Note: the PDK is modified. The flow below ran on ASAP7 with modified .lib files, in which the cells' delays, pin capacitances and power were randomly rescaled. The results are therefore not those of the original ASAP7. The other PDK files (.lef, .gds, wire RC) are unchanged.

==> src/rtl/weight_loader_if.sv <==
// Kernel-load bus: upstream weight stream plus the shared flush/weight bus to the PE buffers.
interface weight_loader_if #(
    parameter int DATA_WIDTH = 16,
    parameter int NUM_PE     = 4
);
    logic [DATA_WIDTH-1:0] s_data;
    logic                  s_valid;
    logic                  s_ready;
    logic [NUM_PE-1:0]     un_configed;
    logic [NUM_PE-1:0]     flush_kernel;
    logic [DATA_WIDTH-1:0] w_data;

    // Upstream handshake: a word moves on any cycle where s_valid && s_ready;
    // s_data must be held while s_valid is high and s_ready is low.
    modport master (
        input  s_data, s_valid, un_configed,
        output s_ready, flush_kernel, w_data
    );

    modport slave (
        output s_data, s_valid, un_configed,
        input  s_ready, flush_kernel, w_data
    );
endinterface

==> src/rtl/weight_loader.sv <==
// Collects a kernel into a local FIFO, then strobes one PE and streams the kernel gaplessly.
// Optional feature: define WLOAD_REPLAY_EN to add the replay input (re-stream last kernel).
module weight_loader #(
    parameter int DATA_WIDTH   = 16,
    parameter int BUFFER_DEPTH = 16,
    parameter int NUM_PE       = 4
) (
    input  logic                      clk,
    input  logic                      rstn,
    input  logic                      start,
    input  logic [7:0]                kernel_size,
    input  logic [$clog2(NUM_PE)-1:0] pe_sel,
`ifdef WLOAD_REPLAY_EN
    input  logic                      replay,
`endif
    weight_loader_if.master           bus,
    output logic                      busy,
    output logic                      done,
    output logic                      err,
    output logic [2:0]                state_dbg
);
    localparam int AW = $clog2(BUFFER_DEPTH);
    localparam int CW = $clog2(BUFFER_DEPTH + 1);

    typedef enum logic [2:0] {
        IDLE   = 3'd0,
        FILL   = 3'd1,
        FLUSH  = 3'd2,
        GAP    = 3'd3,
        STREAM = 3'd4,
        DONE   = 3'd5
    } state_t;

    state_t                    state, next_state;
    logic [CW-1:0]             k_q, wr_cnt, rd_cnt;
    logic [$clog2(NUM_PE)-1:0] p_q;
    logic [DATA_WIDTH-1:0]     mem [BUFFER_DEPTH];
    logic [DATA_WIDTH-1:0]     w_data_q;
    logic                      err_q;
    logic                      start_ok, start_go, accept, reject;

    assign start_ok = (kernel_size != 8'd0) && (kernel_size <= 8'(BUFFER_DEPTH))
                      && bus.un_configed[pe_sel];
    assign start_go = (state == IDLE) && start && start_ok;
    assign accept   = (state == FILL) && bus.s_valid;

`ifdef WLOAD_REPLAY_EN
    logic loaded_q, replay_ok, replay_go;
    // Replay needs a completed load whose FIFO contents are still intact.
    assign replay_ok = loaded_q && bus.un_configed[pe_sel];
    assign replay_go = (state == IDLE) && !start && replay && replay_ok;
    assign reject    = (state == IDLE) && ((start && !start_ok) || (!start && replay && !replay_ok));
`else
    assign reject    = (state == IDLE) && start && !start_ok;
`endif

    always_ff @(posedge clk or negedge rstn) begin
        if (!rstn) state <= IDLE;
        else       state <= next_state;
    end

    always_comb begin
        next_state = state;
        case (state)
            IDLE: begin
                if (start_go) next_state = FILL;
`ifdef WLOAD_REPLAY_EN
                else if (replay_go) next_state = FLUSH;
`endif
            end
            FILL:    if (accept && (wr_cnt == k_q - 1'b1)) next_state = FLUSH;
            FLUSH:   next_state = GAP;
            GAP:     next_state = STREAM;
            STREAM:  if (rd_cnt == k_q) next_state = DONE;
            DONE:    next_state = IDLE;
            default: next_state = IDLE;
        endcase
    end

    always_comb begin
        bus.s_ready      = (state == FILL);
        bus.flush_kernel = '0;
        if (state == FLUSH) bus.flush_kernel = {{(NUM_PE-1){1'b0}}, 1'b1} << p_q;
        bus.w_data = w_data_q;
        busy       = (state != IDLE);
        done       = (state == DONE);
        err        = err_q;
        state_dbg  = state;
    end

    // rd_cnt counts words already loaded into w_data_q, so STREAM lasts exactly k_q cycles.
    always_ff @(posedge clk or negedge rstn) begin
        if (!rstn) begin
            k_q      <= '0;
            p_q      <= '0;
            wr_cnt   <= '0;
            rd_cnt   <= '0;
            w_data_q <= '0;
            err_q    <= 1'b0;
        end else begin
            err_q <= reject;
            if (start_go) begin
                k_q    <= kernel_size[CW-1:0];
                p_q    <= pe_sel;
                wr_cnt <= '0;
            end
`ifdef WLOAD_REPLAY_EN
            if (replay_go) p_q <= pe_sel;
`endif
            if (accept) wr_cnt <= wr_cnt + 1'b1;
            if (state == FLUSH) rd_cnt <= '0;
            if (next_state == STREAM) begin
                w_data_q <= mem[rd_cnt[AW-1:0]];
                rd_cnt   <= rd_cnt + 1'b1;
            end else begin
                w_data_q <= '0;
            end
        end
    end

`ifdef WLOAD_REPLAY_EN
    always_ff @(posedge clk or negedge rstn) begin
        if (!rstn)              loaded_q <= 1'b0;
        else if (start_go)      loaded_q <= 1'b0;
        else if (state == DONE) loaded_q <= 1'b1;
    end
`endif

    always_ff @(posedge clk) begin
        if (accept) mem[wr_cnt[AW-1:0]] <= bus.s_data;
    end
endmodule

==> src/flat_wrapper.sv <==
// flat-port wrapper written by rule: the top's interface ports become plain ports
module weight_loader_flat 
#(
    parameter int DATA_WIDTH   = 16,
    parameter int BUFFER_DEPTH = 16,
    parameter int NUM_PE       = 4
)
  (clk, rstn, start, kernel_size, pe_sel, busy, done, err, state_dbg, bus_s_data, bus_s_valid, bus_un_configed, bus_s_ready, bus_flush_kernel, bus_w_data);
  weight_loader_if #(.DATA_WIDTH(DATA_WIDTH), .NUM_PE(NUM_PE)) bus_i ();
  input  logic clk;
  input  logic rstn;
  input  logic start;
  input  logic [7:0] kernel_size;
  input  logic [$clog2(NUM_PE)-1:0] pe_sel;
  output logic busy;
  output logic done;
  output logic err;
  output logic [2:0] state_dbg;
  input wire logic [$bits(bus_i.s_data)-1:0] bus_s_data;
  input wire logic [$bits(bus_i.s_valid)-1:0] bus_s_valid;
  input wire logic [$bits(bus_i.un_configed)-1:0] bus_un_configed;
  output wire logic [$bits(bus_i.s_ready)-1:0] bus_s_ready;
  output wire logic [$bits(bus_i.flush_kernel)-1:0] bus_flush_kernel;
  output wire logic [$bits(bus_i.w_data)-1:0] bus_w_data;
  assign bus_i.s_data = bus_s_data;
  assign bus_i.s_valid = bus_s_valid;
  assign bus_i.un_configed = bus_un_configed;
  assign bus_s_ready = bus_i.s_ready;
  assign bus_flush_kernel = bus_i.flush_kernel;
  assign bus_w_data = bus_i.w_data;
  weight_loader #(.DATA_WIDTH(DATA_WIDTH), .BUFFER_DEPTH(BUFFER_DEPTH), .NUM_PE(NUM_PE)) u_core (.clk(clk), .rstn(rstn), .start(start), .kernel_size(kernel_size), .pe_sel(pe_sel), .bus(bus_i), .busy(busy), .done(done), .err(err), .state_dbg(state_dbg));
endmodule
==> config.mk <==
export PLATFORM = asap7
export DESIGN_NAME = weight_loader_flat
export DESIGN_NICKNAME = d
export VERILOG_FILES = /design/src/rtl/weight_loader_if.sv /design/src/rtl/weight_loader.sv /design/src/flat_wrapper.sv
export SDC_FILE = /design/constraint.sdc
export NUM_CORES = 1
export LEC_CHECK = 0
export BC_NLDM_LIB_FILES = /design/modified/asap7sc7p5t_AO_RVT_FF_nldm_211120.lib /design/modified/asap7sc7p5t_INVBUF_RVT_FF_nldm_220122.lib /design/modified/asap7sc7p5t_OA_RVT_FF_nldm_211120.lib /design/modified/asap7sc7p5t_SIMPLE_RVT_FF_nldm_211120.lib /design/modified/asap7sc7p5t_SEQ_RVT_FF_nldm_220123.lib
export BUFFER_PORTS_ARGS = -buffer_cell BUFx2_ASAP7_75t_R
export CAP_MARGIN = 20
export CORE_MARGIN = 1.5
export CORE_UTILIZATION = 43
export CORNER = BC
export CTS_CLUSTER_SIZE = 14
export DETAILED_ROUTE_END_ITERATION = 10
export SLEW_MARGIN = 0
export SYNTH_ARGS = -nofsm -noshare
export SYNTH_HDL_FRONTEND = slang
export SYNTH_SLANG_ARGS = --single-unit
export TNS_END_PERCENT = 5
==> constraint.sdc <==
# times in ps, capacitances in fF
create_clock -name clk -period 430 [get_ports clk]
set_input_delay 21.5 -clock clk [delete_from_list [all_inputs] [get_ports clk]]
set_output_delay 21.5 -clock clk [all_outputs]
set_load 3 [all_outputs]
==> asap7_excerpts/config.mk <==
# From asap7/config.mk (excerpt)
# The design's config.mk overrides what is set with ?=.
export DONT_USE_CELLS          = *x1p*_ASAP7* *xp*_ASAP7*
export DONT_USE_CELLS          += SDF* ICG*
export IO_PLACER_H             ?= M4
export IO_PLACER_V             ?= M5
export MIN_ROUTING_LAYER       ?= M2
export MIN_CLK_ROUTING_LAYER   ?= M4
export MAX_ROUTING_LAYER       ?= M7
==> asap7_excerpts/tech.lef <==
# From asap7/lef/asap7_tech_1x_201209.lef (excerpt)
LAYER M1
  TYPE ROUTING ;
  DIRECTION VERTICAL ;
  PITCH 0.036 ;
  WIDTH 0.018 ;
END M1
LAYER M2
  TYPE ROUTING ;
  DIRECTION HORIZONTAL ;
  WIDTH 0.018 ;
  PITCH 0.045 0.036 ;
END M2
LAYER M3
  TYPE ROUTING ;
  DIRECTION VERTICAL ;
  PITCH 0.036 ;
  WIDTH 0.018 ;
END M3
LAYER M4
  TYPE ROUTING ;
  DIRECTION HORIZONTAL ;
  PITCH 0.048 ;
  WIDTH 0.024 ;
END M4
LAYER M5
  TYPE ROUTING ;
  DIRECTION VERTICAL ;
  PITCH 0.048 ;
  WIDTH 0.024 ;
END M5
LAYER M6
  TYPE ROUTING ;
  DIRECTION HORIZONTAL ;
  PITCH 0.064 ;
  WIDTH 0.032 ;
END M6
LAYER M7
  TYPE ROUTING ;
  DIRECTION VERTICAL ;
  PITCH 0.064 ;
  WIDTH 0.032 ;
  TYPE ROUTING ;
  DIRECTION VERTICAL ;
END M7
# From asap7/lef/asap7sc7p5t_28_R_1x_220121a.lef (excerpt)
SITE asap7sc7p5t
  CLASS CORE ;
  SIZE 0.054 BY 0.270 ;
END asap7sc7p5t
==> asap7_excerpts/setRC.tcl <==
# From asap7/setRC.tcl (excerpt)
# Resistance in kohm and capacitance in fF, per um of wire. Final timing uses extracted values instead.
set_layer_rc -layer M2 -resistance 4.62311E-02 -capacitance 1.84542E-01
set_layer_rc -layer M3 -resistance 3.63251E-02 -capacitance 1.53955E-01
set_layer_rc -layer M4 -resistance 2.03083E-02 -capacitance 1.89434E-01
set_layer_rc -layer M5 -resistance 1.93005E-02 -capacitance 1.71593E-01
set_layer_rc -layer M6 -resistance 1.18619E-02 -capacitance 1.76146E-01
set_layer_rc -layer M7 -resistance 1.25311E-02 -capacitance 1.47030E-01
set_wire_rc -signal -resistance 3.23151E-02 -capacitance 1.73323E-01
set_wire_rc -clock -resistance 5.13971E-02 -capacitance 1.44549E-01
==> asap7_excerpts/modified/cells.lib <==
/* modified .lib: these are not the original PDK's values */
/* An excerpt, not the whole library; the values are the modified ones that the flow read. It holds,
   for a selection of cell families, the type with the most total area after synthesis of the first
   run. Some cells of the worst setup path after layout of the first run are included. Some of that
   path's arcs have their delay table, with only the index points near the path's slews and loads.
   Further tables are examples, with their first few index points only. Units and nominal
   conditions, the same in each file, are given once. Everything else is left out. */
/* /design/modified/asap7sc7p5t_AO_RVT_FF_nldm_211120.lib (modified) */
library (asap7sc7p5t_AO_RVT_FF_nldm_211120) {
  delay_model : table_lookup;
  capacitive_load_unit (1,ff);
  leakage_power_unit : "1pW";
  time_unit : "1ps";
  voltage_unit : "1V";
  nom_voltage : 0.77;
  lu_table_template (delay_template_7x7_x1) {
    variable_1 : input_net_transition;
    variable_2 : total_output_net_capacitance;
  }
  power_lut_template (power_template_7x7_x1) {
    variable_1 : input_transition_time;
    variable_2 : total_output_net_capacitance;
  }
  cell (AO21x1_ASAP7_75t_R) {
    area : 0.08748;
    leakage_power () {
      value : 136.145;
    }
    pin (Y) {
      direction : output;
      function : "(A1 * A2) + (B)";
      timing () {
        related_pin : "A1";
        timing_sense : positive_unate;
        timing_type : combinational;
        cell_rise (delay_template_7x7_x1) {
          index_1 ("5, 10, 20");
          index_2 ("0.72, 1.44");
          values ( \
            "14.1513, 16.7619", \
            "15.159, 17.7738", \
            "16.8273, 19.49" \
          );
        }
      }
      internal_power () {
        related_pin : "B";
        when : "(!A1 * !A2)";
        rise_power (power_template_7x7_x1) {
          index_1 ("5, 10");
          index_2 ("0.72, 1.44");
          values ( \
            "0.113352, 0.118685", \
            "0.10791, 0.112298" \
          );
        }
      }
    }
    pin (A1) {
      direction : input;
      capacitance : 0.669609;
    }
    pin (A2) {
      direction : input;
      capacitance : 0.684907;
    }
    pin (B) {
      direction : input;
      capacitance : 0.68522;
    }
  }
}
/* /design/modified/asap7sc7p5t_INVBUF_RVT_FF_nldm_220122.lib (modified) */
library (asap7sc7p5t_INVBUF_RVT_FF_nldm_211120) {
  lu_table_template (delay_template_7x7_x1) {
    variable_1 : input_net_transition;
    variable_2 : total_output_net_capacitance;
  }
  cell (BUFx2_ASAP7_75t_R) {
    area : 0.0729;
    leakage_power () {
      value : 136.556;
    }
    pin (Y) {
      direction : output;
      function : "A";
      timing () {
        related_pin : "A";
        timing_sense : positive_unate;
        timing_type : combinational;
        cell_rise (delay_template_7x7_x1) {
          index_1 ("5, 10, 20");
          index_2 ("1.44, 2.88, 5.76");
          values ( \
            "13.0897, 15.4487, 19.6318", \
            "14.6625, 17.0155, 21.2012", \
            "17.4499, 19.7882, 23.9633" \
          );
        }
      }
    }
    pin (A) {
      direction : input;
      capacitance : 0.721303;
    }
  }
  cell (INVx1_ASAP7_75t_R) {
    area : 0.04374;
    leakage_power () {
      value : 67.5155;
    }
    pin (Y) {
      direction : output;
      function : "!A";
      timing () {
        related_pin : "A";
        timing_sense : negative_unate;
        timing_type : combinational;
        cell_rise (delay_template_7x7_x1) {
          index_1 ("80, 160");
          index_2 ("5.76, 11.52");
          values ( \
            "64.2771, 93.1219", \
            "87.2034, 125.731" \
          );
        }
      }
    }
    pin (A) {
      direction : input;
      capacitance : 0.779436;
    }
  }
}
/* /design/modified/asap7sc7p5t_OA_RVT_FF_nldm_211120.lib (modified) */
library (asap7sc7p5t_OA_RVT_FF_nldm_211120) {
  lu_table_template (delay_template_7x7_x1) {
    variable_1 : input_net_transition;
    variable_2 : total_output_net_capacitance;
  }
  cell (OA211x2_ASAP7_75t_R) {
    area : 0.11664;
    leakage_power () {
      value : 145.028;
    }
    pin (Y) {
      direction : output;
      function : "(A1 * B * C) + (A2 * B * C)";
      timing () {
        related_pin : "A1";
        timing_sense : positive_unate;
        timing_type : combinational;
        cell_rise (delay_template_7x7_x1) {
          index_1 ("5, 10, 20");
          index_2 ("1.44, 2.88");
          values ( \
            "26.3282, 30.2512", \
            "28.259, 32.0518", \
            "31.9765, 35.8613" \
          );
        }
      }
    }
    pin (A1) {
      direction : input;
      capacitance : 0.524931;
    }
    pin (A2) {
      direction : input;
      capacitance : 0.553306;
    }
    pin (B) {
      direction : input;
      capacitance : 0.423906;
    }
    pin (C) {
      direction : input;
      capacitance : 0.433843;
    }
  }
}
/* /design/modified/asap7sc7p5t_SIMPLE_RVT_FF_nldm_211120.lib (modified) */
library (asap7sc7p5t_SIMPLE_RVT_FF_nldm_250407) {
  lu_table_template (delay_template_7x7) {
    variable_1 : input_net_transition;
    variable_2 : total_output_net_capacitance;
  }
  power_lut_template (power_template_7x7) {
    variable_1 : input_transition_time;
    variable_2 : total_output_net_capacitance;
  }
  cell (AND3x1_ASAP7_75t_R) {
    area : 0.08748;
    cell_leakage_power : 111.554;
    leakage_power () {
      value : 111.554;
    }
    pin (Y) {
      direction : output;
      function : "(A * B * C)";
      timing () {
        related_pin : "C";
        timing_sense : positive_unate;
        timing_type : combinational;
        cell_rise (delay_template_7x7) {
          index_1 ("20, 40, 80, 160");
          index_2 ("0.72, 1.44, 2.88");
          values ( \
            "31.3543, 35.6591, 43.029", \
            "34.204, 38.6291, 46.1243", \
            "38.6174, 43.1581, 50.7132", \
            "44.5799, 49.4419, 57.35" \
          );
        }
      }
    }
    pin (A) {
      direction : input;
      capacitance : 0.940784;
    }
    pin (B) {
      direction : input;
      capacitance : 0.881924;
    }
    pin (C) {
      direction : input;
      capacitance : 0.9294;
    }
  }
  cell (NAND2x1_ASAP7_75t_R) {
    area : 0.08748;
    cell_leakage_power : 111.725;
    leakage_power () {
      value : 111.725;
    }
    pin (Y) {
      direction : output;
      function : "(!A) + (!B)";
      timing () {
        related_pin : "A";
        timing_sense : negative_unate;
        timing_type : combinational;
        cell_rise (delay_template_7x7) {
          index_1 ("5, 10");
          index_2 ("0.72, 1.44, 2.88");
          values ( \
            "9.77122, 12.2941, 17.1981", \
            "11.8364, 14.3743, 19.3118" \
          );
        }
      }
    }
    pin (A) {
      direction : input;
      capacitance : 1.48899;
    }
    pin (B) {
      direction : input;
      capacitance : 1.49116;
    }
  }
  cell (NOR2x1_ASAP7_75t_R) {
    area : 0.08748;
    cell_leakage_power : 120.187;
    leakage_power () {
      value : 120.187;
    }
    pin (Y) {
      direction : output;
      function : "(!A * !B)";
      timing () {
        related_pin : "A";
        timing_sense : negative_unate;
        timing_type : combinational;
        cell_rise (delay_template_7x7) {
          index_1 ("5, 10, 20");
          index_2 ("0.72, 1.44, 2.88");
          values ( \
            "6.52121, 8.33682, 11.8879", \
            "7.69256, 9.56612, 13.135", \
            "9.20163, 11.4354, 15.401" \
          );
        }
      }
      internal_power () {
        related_pin : "B";
        rise_power (power_template_7x7) {
          index_1 ("5, 10, 20");
          index_2 ("0.72, 1.44, 2.88");
          values ( \
            "0.804232, 0.822818, 0.837766", \
            "0.783568, 0.798981, 0.819294", \
            "0.779917, 0.787737, 0.800691" \
          );
        }
      }
    }
    pin (A) {
      direction : input;
      capacitance : 1.02407;
    }
    pin (B) {
      direction : input;
      capacitance : 1.03794;
    }
  }
  cell (OR3x1_ASAP7_75t_R) {
    area : 0.08748;
    cell_leakage_power : 109.938;
    leakage_power () {
      value : 109.938;
    }
    pin (Y) {
      direction : output;
      function : "(A) + (B) + (C)";
      timing () {
        related_pin : "A";
        timing_sense : positive_unate;
        timing_type : combinational;
        cell_rise (delay_template_7x7) {
          index_1 ("5, 10, 20");
          index_2 ("0.72, 1.44, 2.88");
          values ( \
            "10.9841, 13.2727, 17.5624", \
            "12.5314, 14.8229, 19.1209", \
            "14.645, 16.9695, 21.3263" \
          );
        }
      }
    }
    pin (A) {
      direction : input;
      capacitance : 0.634084;
    }
    pin (B) {
      direction : input;
      capacitance : 0.594791;
    }
    pin (C) {
      direction : input;
      capacitance : 0.62688;
    }
  }
  cell (TIEHIx1_ASAP7_75t_R) {
    area : 0.04374;
    cell_leakage_power : 1.38375;
    leakage_power () {
      value : 1.38375;
    }
    pin (H) {
      direction : output;
      function : "1";
    }
  }
  cell (XOR2x2_ASAP7_75t_R) {
    area : 0.16038;
    cell_leakage_power : 301.245;
    leakage_power () {
      value : 301.245;
    }
    pin (Y) {
      direction : output;
      function : "(A * !B) + (!A * B)";
      timing () {
        related_pin : "A";
        timing_sense : non_unate;
        timing_type : combinational;
        cell_rise (delay_template_7x7) {
          index_1 ("5, 10");
          index_2 ("1.44, 2.88");
          values ( \
            "34.7369, 38.6246", \
            "36.9435, 40.8373" \
          );
        }
      }
    }
    pin (A) {
      direction : input;
      capacitance : 1.0257;
    }
    pin (B) {
      direction : input;
      capacitance : 1.11419;
    }
  }
}
/* /design/modified/asap7sc7p5t_SEQ_RVT_FF_nldm_220123.lib (modified) */
library (asap7sc7p5t_SEQ_RVT_FF_nldm_220123) {
  lu_table_template (delay_template_7x7) {
    variable_1 : input_net_transition;
    variable_2 : total_output_net_capacitance;
  }
  power_lut_template (passive_power_template_7x1) {
    variable_1 : input_transition_time;
  }
  cell (DFFASRHQNx1_ASAP7_75t_R) {
    area : 0.37908;
    pin (QN) {
      direction : output;
      function : "IQN";
      timing () {
        related_pin : "CLK";
        timing_sense : non_unate;
        timing_type : rising_edge;
        cell_fall (delay_template_7x7) {
          index_1 ("5, 10, 20, 40");
          index_2 ("11.52, 23.04");
          values ( \
            "81.9953, 113.611", \
            "83.7445, 115.333", \
            "86.9393, 118.521", \
            "91.6758, 123.297" \
          );
        }
      }
    }
    pin (CLK) {
      direction : input;
      capacitance : 0.558499;
    }
    pin (D) {
      direction : input;
      capacitance : 0.692006;
    }
    pin (RESETN) {
      direction : input;
      capacitance : 0.891229;
    }
    pin (SETN) {
      direction : input;
      capacitance : 1.29255;
    }
    ff (IQN,IQNN) {
      clear : "!SETN";
      clocked_on : "CLK";
      next_state : "!D";
      preset : "!RESETN";
    }
  }
  cell (DFFHQNx1_ASAP7_75t_R) {
    area : 0.2916;
    leakage_power () {
      value : 204.949;
    }
    pin (QN) {
      direction : output;
      function : "IQN";
    }
    pin (CLK) {
      direction : input;
      capacitance : 0.579431;
      internal_power () {
        when : "(!D * !QN)";
        fall_power (passive_power_template_7x1) {
          index_1 ("5, 10, 20");
          values ( \
            "0.70074, 0.695084, 0.69005" \
          );
        }
      }
    }
    pin (D) {
      direction : input;
      capacitance : 0.689698;
    }
    ff (IQN,IQNN) {
      clocked_on : "CLK";
      next_state : "!D";
    }
  }
}
# results with the modified .lib
-- Word-level counts from Yosys, hierarchy flattened
Memory sizes are Yosys's and may differ from the RTL's.
Index checks and enable logic that the tools add are counted.
- register bits after elaboration: 37
- RAM bits: 256
- input port bits: 34
- output and inout port bits: 27
- logic and storage cells: 49
- memories kept: 1
- memories (name ; depth ; bits a word ; read ports ; clocked after Yosys merged registers in ; wr ports ; line ; text):
    u_core.mem ; 16 ; 16 ; 1 ; 0 ; 1 ; weight_loader.sv:37 ; logic [DATA_WIDTH-1:0] mem [BUFFER_DEPTH];
- add/sub/neg operators: 3
- $lt $le $gt $ge: 2
- equality and inequality tests: 8
- shifts and indexed selects: 1
- muxes and demuxes: 14
- reduce and logical (&&, ||, !) cells: 13
- operators with widths (operator ; count):
    two-way mux 5 bit ; 4
    two-way mux 16 bit ; 1
    case mux 3 bit (5 select lines) ; 1
    adder 5 x 1 -> 5 bit (second input constant) ; 2
    == test 5 bit ; 2
    == test 3 bit (second input constant) ; 3
    two-way mux 3 bit ; 3
    <= comparator 8 x 5 -> 1 bit (second input constant) ; 1
    nonzero test 8 bit ; 1
    logical AND 1 bit ; 7
    == test 3 x 2 -> 1 bit (second input constant) ; 2
    subtractor 5 x 1 -> 5 bit (second input constant) ; 1
    two-way mux 4 bit ; 1
    nonzero test 2 bit ; 2
    left shift 1 x 2 -> 4 bit (first input constant) ; 1
    == test 3 x 1 -> 1 bit (second input constant) ; 1
    logical NOT 3 bit ; 1
    less-than comparator 2 x 3 -> 1 bit (second input constant) ; 1
    two-way mux 1 bit ; 3
    nonzero test 3 bit ; 1
    binary-select mux 1 bit (select 2 bit) ; 1
    logical NOT 1 bit ; 1

-- Logic depth before layout (Yosys ltp)
Gate-level depths: netlist of the first run.
- depth in word-level cells: 8
- gate-level depth with buffers: 9
- depth with buffers taken out: 7

-- Worst setup path after synthesis of the first run
Ideal clock, no wire load.
- path kind: reg2reg
- start point: register u_core.state[0] (netlist: u_core.state_dbg[0])
- end point: memory u_core.mem[15][0]
- library setup time: 17.5 ps
- arrival time: 298.6 ps
- data required time: 412.5 ps
- slack: 113.9 ps
- cell stages (with the launch flop): 7
- buffers on the path: 1
- period minus slack after synthesis: 316.1 ps
- cell sequence: DFFASRHQNx1 INVx5 AND4x2 AND3x2 AND2x4 BUFx3 OA21x2
- longest elaborated chain between the ends: 4
- RTL lines (what ; line ; text):
    start: declaration ; weight_loader.sv:34 ; state_t state, next_state;
    start signal: assignment ; weight_loader.sv:59 ; else state <= next_state;
    == test 3 x 1 -> 1 bit ; weight_loader.sv:45 ; assign accept = (state == FILL) && bus.s_valid;
    logical AND 1 bit ; weight_loader.sv:45 ;
    two-way mux 1 bit ; weight_loader.sv:130 ; if (accept) mem[wr_cnt[AW-1:0]] <= bus.s_data;
    two-way mux 1 bit (not written as such) ; weight_loader.sv:130 ;
    end: declaration ; weight_loader.sv:37 ;
Every way passes these cells.

-- Worst setup path in the final report of the first run
- start point: register u_core.state[1] (netlist: u_core.state_dbg[1])
- end point: output port bus_flush_kernel[1]
- longest elaborated chain between the ends: 2
- RTL lines (what ; line ; text):
    == test 3 x 2 -> 1 bit ; weight_loader.sv:83 ; if (state == FLUSH) bus.flush_kernel = {{(NUM_PE-1){1'b0}}, 1'b1} << p_q;
    two-way mux 4 bit ; weight_loader.sv:83 ;
    end: declaration ; flat_wrapper.sv:23 ; output wire logic [$bits(bus_i.flush_kernel)-1:0] bus_flush_kernel;
Every way passes these cells.

-- Cells and area after synthesis of the first run, for the excerpt's cell types
- instances and area (library cell ; count ; area (um^2)):
    DFFHQNx1 ; 256 ; 74.650
    AO21x1 ; 260 ; 22.745
    NOR2x1 ; 251 ; 21.957
    OA211x2 ; 136 ; 15.863
    DFFASRHQNx1 ; 37 ; 14.026
    NAND2x1 ; 156 ; 13.647
    BUFx2 ; 103 ; 7.509
    INVx1 ; 168 ; 7.348
    OR3x1 ; 69 ; 6.036
    AND3x1 ; 45 ; 3.937
    XOR2x2 ; 6 ; 0.962
    TIEHIx1 ; 1 ; 0.044
    types not in the excerpt (23) ; 124 ; 14.011
    all cells ; 1612 ; 202.735

-- Worst setup path after layout of the first run, arc by arc
Extracted parasitics: loads include the wires, and delays are computed at the effective capacitance, not at the whole load.
- path kind: reg2out
- launch clock arrival: 75.6 ps
- arcs (library cell ; pins ; transitions ; input wire delay (ps) ; slew at the input (ps) ; load capacitance (fF) ; arc delay (ps) ; arrival at the output (ps)):
    DFFASRHQNx1 ; CLK to QN ; rise to fall ; 0.0 ; 11.9 ; 11.90 ; 84.0 ; 159.6
    INVx1 ; A to Y ; fall to rise ; 1.9 ; 83.1 ; 7.77 ; 74.9 ; 236.4
    AND3x1 ; B to Y ; rise to rise ; 0.8 ; 101.1 ; 4.93 ; 67.3 ; 304.6
    AND3x1 ; C to Y ; rise to rise ; 0.5 ; 58.6 ; 0.88 ; 37.2 ; 342.3
    BUFx2 ; A to Y ; rise to rise ; 0.1 ; 17.5 ; 3.20 ; 19.4 ; 361.8
- arrival time: 362.1 ps
- data required time: 408.5 ps
- slack: 46.4 ps

# results with the modified .lib
==> results.py, run 1 <==
metrics = {
    "outcome": {
        "outcome": "complete, no violations",
    },
    "synth": {
        "synth_warnings": 1,
        "postSynth.asyncResetShare": 0.126,
        "synth_cells": 1612,
        "synth_sequential_area_ratio": 0.437,
        "ys_ff_latch": 293,
        "post-synth-top-area-fraction": 0.368,
        "post-synth-top-count-cell": "AO21x1",
        "top_area_cells_in_the_synthesized_netlist": "DFFHQNx1, AO21x1, NOR2x1, OA211x2, DFFASRHQNx1",
        "syn_avg_cell_area_um2": 0.126,
        "synth_top_cells_by_count": "AO21x1, DFFHQNx1, NOR2x1",
        "yosys_most_used_dff": "DFFHQNx1",
        "netlist_area_um2": 203,
        "netlist-cell-type-count": 35,
        "synth.largest_area_cell": "DFFHQNx1",
    },
    "worst_setup_path": {
        "crit_path_max_fanout": 12,
        "timing.critical_path.required_ps": 409,
        "timing.critical_path.buf_inv": 2,
        "cpPeakStageDelay_ps": 84,
        "worst_setup_path_end_kind": "primary output",
        "worst-setup-path-type": "reg2out",
        "critical_path.cell_chain": "INVx1 -> AND3x1 -> AND3x1 -> BUFx2",
        "critical_path.top_delay_family": "simple AND/OR/NAND/NOR gates",
        "cp_max_stage_cell": "DFFASRHQNx1",
        "timing.critical_path.arrival_ps": 362,
        "startpoint_type": "register",
        "path_common_cell": "AND3x1",
    },
    "clock_network": {
        "clock_tree_from_tritoncts": "done",
        "ctsHtreeMaxLevel": 1,
        "insertion_delay_ps": 78,
        "tritoncts.num_buffers": 24,
        "cts_post_setup_buffers_inserted": 0,
        "path_clk_slew_ps": 12,
        "clock_tree.root_cell": "BUFx8",
        "cts-root-to-sink-buffers": 3,
        "clock-sinks": 293,
    },
    "floorplan": {
        "ios": 61,
        "chipWidth_um": 24.7,
        "initial_cell_density_of_the_core": 0.439,
        "core_um2": 462,
        "rows": 79,
        "fp.dieH_um": 24.7,
        "fp.dieArea_um2": 611,
    },
    "sta": {
        "setup_repair_after_global_routing_missed_its_margin": "no",
        "final.setup_skew_ps": 8.89,
        "layout_setup_ws_ps": 46.4,
        "worst_pin_slew_ps": 185,
        "finalHoldViolations": 0,
        "final.min_clock_period_ps": 384,
        "finish_stage_setup_viols": 0,
        "timing.final.max_slew_violations": 0,
        "final_min_period_over_clock_period": 0.892,
        "maximum_clock_rate_mhz": 2610,
        "timing.hold.ws_ps": 3.14,
        "worst_rel_slew_slack": 0.423,
        "setup-tns-final_ps": 0,
    },
    "place": {
        "dp.final_hpwl_um": 2590,
        "postPlaceCellArea_um2": 207,
        "pre_cts_ws_ps": 63.0,
        "portBuffers": 60,
        "place.detailed.instances": 1773,
        "globalplace.congestion": 0.550,
    },
    "routing": {
        "drt_pre_antenna_iters": 4,
        "vias": 13800,
        "post_dr_wirelength_cell_um": 2.33,
        "viasPerCell": 7.33,
        "ant_nets": 0,
        "routed_wl_um": 4400,
        "drc_marker_count_from_the_first_detailed_route_iteration": 296,
        "post_route_drc": 0,
    },
    "grt": {
        "grt_overflow_total": 0,
        "grt_pass1_vias": 12100,
        "pin_count_of_the_biggest_net_entering_global_routing": 100,
        "grt_pass1_wl_um": 6640,
        "track_usage": 0.0838,
    },
    "layout": {
        "syn_to_final_growth_pct": 8.80,
        "layout.core_utilization": 0.478,
        "final_area_um2": 221,
        "share_of_layout_cells_above_drive_strength_1": 0.248,
        "number_of_nets_at_the_end_of_the_flow": 1750,
        "post_layout_nonfiller_instances": 1884,
        "n_antenna_cell": 0,
    },
    "min_path": {
        "timing.hold.worst.class": "in2reg",
    },
    "job": {
        "drv_cap": 0,
    },
    "power": {
        "power.density_nw_per_um2": 25200,
        "static-leakage-power_nw": 221,
        "finalPower_mw": 5.55,
        "ir_worst_vdd_mv": 9.06,
    },
}
==> registers in the layout (all words and copies together) (netlist names) <==
name / cells
u_core.mem: 256
u_core.bus.w_data: 16
u_core.k_q: 5
u_core.rd_cnt: 5
u_core.wr_cnt: 5
u_core.state_dbg: 3
u_core.p_q: 2
u_core.err: 1
==> kinds of logic (layout without fill, tap and decap cells) <==
logic type / count (synthesis) / count (layout) / synth area share
AND/OR/NAND/NOR: 563 / 563 / 0.249
buffers and inverters: 300 / 378 / 0.0889
XOR/XNOR: 10 / 10 / 0.00791
AO/OA/AOI/OAI: 445 / 445 / 0.217
other: 1 / 37 / 0.000216
flip-flops: 293 / 293 / 0.437
==> final timing paths <==
| path | startpoint | endpoint | slack [ps] | cells after the start |
|---|---|---|---|---|
| worst max-delay path | u_core.state_dbg[1] | bus_flush_kernel[1] | 46 | 4 |
| max in group asynchronous | rstn | u_core.bus.w_data[10] | 384 | 4 |
| worst min register to register | u_core.mem[13][7] | u_core.mem[13][7] | 56 | 2 |
| worst min-delay path | bus_s_data[3] | u_core.mem[2][3] | 3 | 4 |
| worst max register to register | u_core.state_dbg[0] | u_core.wr_cnt[4] | 58 | 6 |
| min in group asynchronous | rstn | u_core.p_q[0] | 7 | 4 |
==> area by class of cell <==
| class | instances | area [µm²] |
|---|---|---|
| clock buffers | 36 | 8.38 |
| tie cells | 37 | 1.62 |
| flip-flops and latches | 293 | 88.7 |
| fillers | 2407 | 241 |
| well taps | 158 | 4.61 |
| inverters | 169 | 7.48 |
| repair buffers | 173 | 13.5 |
| multi-input cells | 1018 | 96.4 |
==> worst reg2reg max path, stage by stage, from the launching register on <==
cell and delay, ps:
DFFASRHQNx1 77, INVx5 30, AND4x2 75, AND3x2 61
AND2x4 69, NOR3x1 30, AO21x1 23
==> what timing repair did <==
action,CTS,global route
hold endpoints to repair,300,0
hold buffers,75,0
resized for setup,0,0
setup endpoints to repair,0,0
==> layout by cell type, fill, tap and decap left out, drive strengths merged <==
cell type	instances
OA221	1
AOI21	1
AND5	3
OA22	1
NOR2	251
XOR2	6
AND2	11
OR3	69
XNOR2	4
AO21	260
OA21	41
OR4	9
AO32	1
NOR3	1
DFFASRHQN	37
NAND2	156
BUF	209
TIEHI	37
DFFHQN	256
OA211	136
AND3	50
AND4	8
OR2	3
OR5	2
OAI21	3
AOI211	1
INV	169
==> metal layers <==
| layer | wire (µm) | GRT usage | vias up |
|---|---|---|---|
| M2 | 1960 | 0.216 | 7688 |
| M7 | 0 | 0 | - |
| M6 | 0 | 0 | 0 |
| M4 | 321 | 0.0156 | 65 |
| M5 | 84 | 0.0112 | 0 |
| M3 | 2030 | 0.165 | 592 |
| M1 | - | - | 5470 |
==> power breakdown <==
part | total [mW] | leakage, nW | switching (mW) | internal [mW]
combinational | 2.40 | 152 | 0.944 | 1.45
clock | 0.902 | 12.7 | 0.431 | 0.471
sequential | 2.25 | 56.2 | 0.436 | 1.82
No activity file was read; power rests on OpenSTA's default activity.
==> run 2: changes to the inputs <==
--- a/config.mk
+++ b/config.mk
@@ -9,7 +9,7 @@
 export BUFFER_PORTS_ARGS = -buffer_cell BUFx2_ASAP7_75t_R
 export CAP_MARGIN = 20
 export CORE_MARGIN = 1.5
-export CORE_UTILIZATION = 43
+export CORE_UTILIZATION = 40
 export CORNER = BC
 export CTS_CLUSTER_SIZE = 14
 export DETAILED_ROUTE_END_ITERATION = 10
# results with the modified .lib
==> results.py, run 2 (same netlist as run 1, synthesis figures left out) <==
metrics = {
    "layout": {
        "syn_to_final_growth_pct": 8.90,
        "number_of_nets_at_the_end_of_the_flow": 1751,
        "n_antenna_cell": 0,
        "layout.core_utilization": 0.444,
        "final_area_um2": 221,
        "share_of_layout_cells_above_drive_strength_1": 0.248,
        "most_common_cell_after_layout_fill_and_taps_aside": "AO21x1",
        "highest_count_cells_in_the_layout_ignoring_fill_and_taps": "AO21x1, DFFHQNx1, NOR2x1",
        "post_layout_nonfiller_instances": 1891,
        "largest_register_ff_count": 256,
    },
    "floorplan": {
        "ios": 61,
        "fp.dieArea_um2": 651,
        "fp.dieH_um": 25.5,
        "initial_cell_density_of_the_core": 0.408,
        "rows": 82,
        "chipWidth_um": 25.5,
        "core_um2": 497,
    },
    "power": {
        "power.density_nw_per_um2": 25200,
        "static-leakage-power_nw": 221,
        "finalPower_mw": 5.56,
        "ir_worst_vdd_mv": 7.50,
    },
    "routing": {
        "drc_marker_count_from_the_first_detailed_route_iteration": 257,
        "routed-wl-m4_um": 296,
        "routedLengthm2_um": 2000,
        "post_route_drc": 0,
        "routed_wl_um": 4480,
        "ant_nets": 0,
        "post_dr_wirelength_cell_um": 2.37,
        "drt_pre_antenna_iters": 3,
        "viasPerCell": 7.38,
        "wl_m3_um": 2070,
        "vias": 14000,
    },
    "sta": {
        "layout_setup_ws_ps": 54.8,
        "final_min_period_over_clock_period": 0.873,
        "final.min_clock_period_ps": 375,
        "finalHoldViolations": 0,
        "setup-tns-final_ps": 0,
        "setup_repair_after_global_routing_missed_its_margin": "no",
        "timing.final.max_slew_violations": 0,
        "final.setup_skew_ps": 10.3,
        "worst_rel_slew_slack": 0.435,
        "worst_pin_slew_ps": 181,
        "finish_stage_setup_viols": 0,
        "maximum_clock_rate_mhz": 2670,
        "timing.hold.ws_ps": 0.207,
    },
    "place": {
        "place.detailed.instances": 1779,
        "globalplace.congestion": 0.548,
        "postPlaceCellArea_um2": 207,
        "pre_cts_ws_ps": 57.1,
        "portBuffers": 60,
        "dp.final_hpwl_um": 2610,
    },
    "worst_setup_path": {
        "reg2reg_from": "u_core.state_dbg[0]",
        "cp_max_stage_cell": "DFFASRHQNx1",
        "cpPeakStageDelay_ps": 76,
        "timing.critical_path.buf_inv": 2,
        "worst_setup_path_end_kind": "register",
        "critical_path.top_delay_family": "simple AND/OR/NAND/NOR gates",
        "critical_path.cell_chain": "INVx5 -> AND4x2 -> BUFx3 -> AND3x2 -> AND2x4 -> NOR2x1 -> AO21x1",
        "startpoint_type": "register",
        "crit_path_max_fanout": 33,
        "timing.critical_path.required_ps": 500,
        "worst-setup-path-type": "reg2reg",
        "timing.critical_path.arrival_ps": 446,
        "crit_start": "u_core.state_dbg[0]",
    },
    "job": {
        "drv_cap": 0,
    },
    "grt": {
        "track_usage": 0.0813,
        "pin_count_of_the_biggest_net_entering_global_routing": 67,
        "grt_pass1_wl_um": 6790,
        "grt_overflow_total": 0,
        "grt_pass1_vias": 12200,
    },
    "min_path": {
        "timing.hold.worst.class": "in2async",
    },
    "clock_network": {
        "path_clk_slew_ps": 12,
        "ctsHtreeMaxLevel": 1,
        "insertion_delay_ps": 80,
        "clock-sinks": 293,
        "cts-root-to-sink-buffers": 3,
        "cts_resized": 0,
        "clock_tree.root_cell": "BUFx8",
        "tritoncts.num_buffers": 24,
        "clock_tree_from_tritoncts": "done",
    },
    "outcome": {
        "outcome": "complete, no violations",
    },
}
run 2: changes by cell type in the layout (fill, tap and decap cells not counted):
cell and change:
BUFx16f -1, BUFx6f +1, INVx13 +1, BUFx3 -1, BUFx2 +1
run 2: layer usage:
metal | track usage | part of all wire | vias to the layer above
M2 | 0.211 | 0.45 | 7805
M6 | 0 | 0 | 0
M3 | 0.160 | 0.46 | 602
M7 | 0 | 0 | -
M1 | - | - | 5472
M4 | 0.0110 | 0.066 | 81
M5 | 0.0136 | 0.023 | 0
run 2: repair_timing:
| action | CTS | global route |
|---|---|---|
| hold buffers | 76 | 0 |
| setup buffers | 0 | 0 |
| endpoints found under the hold margin | 301 | 0 |
run 2: worst paths after layout:
check / cells after the start / slack, ps / end
worst max-delay path: 7 / 55 / u_core.mem[15][5]
worst min-delay path: 4 / 0.2 / u_core.k_q[4]
worst max register to register: 7 / 55 / u_core.mem[15][5]
worst min register to register: 2 / 56 / u_core.mem[6][9]
max in group asynchronous: 4 / 385 / u_core.bus.w_data[2]
min in group clk: 4 / 3 / u_core.mem[13][14]
run 2: power breakdown:
part / switching [mW] / total [mW] / internal (mW)
clock: 0.440 / 0.902 / 0.462
combinational: 0.954 / 2.41 / 1.45
sequential: 0.438 / 2.25 / 1.82
run 2: final cells by class:
class	instances	area, µm²
fill	2416	277
multi-input combinational	1018	96.4
sequential	293	88.7
timing repair buffer	174	13.6
clock buffer	35	8.06
inverter	169	7.48
tap	164	4.78
tie	37	1.62
clock inverter	1	0.219
run 2: worst min-delay path, cell delays in order:
cell and delay [ps]:
BUFx2 10, BUFx2 12, BUFx2 12, BUFx2 55
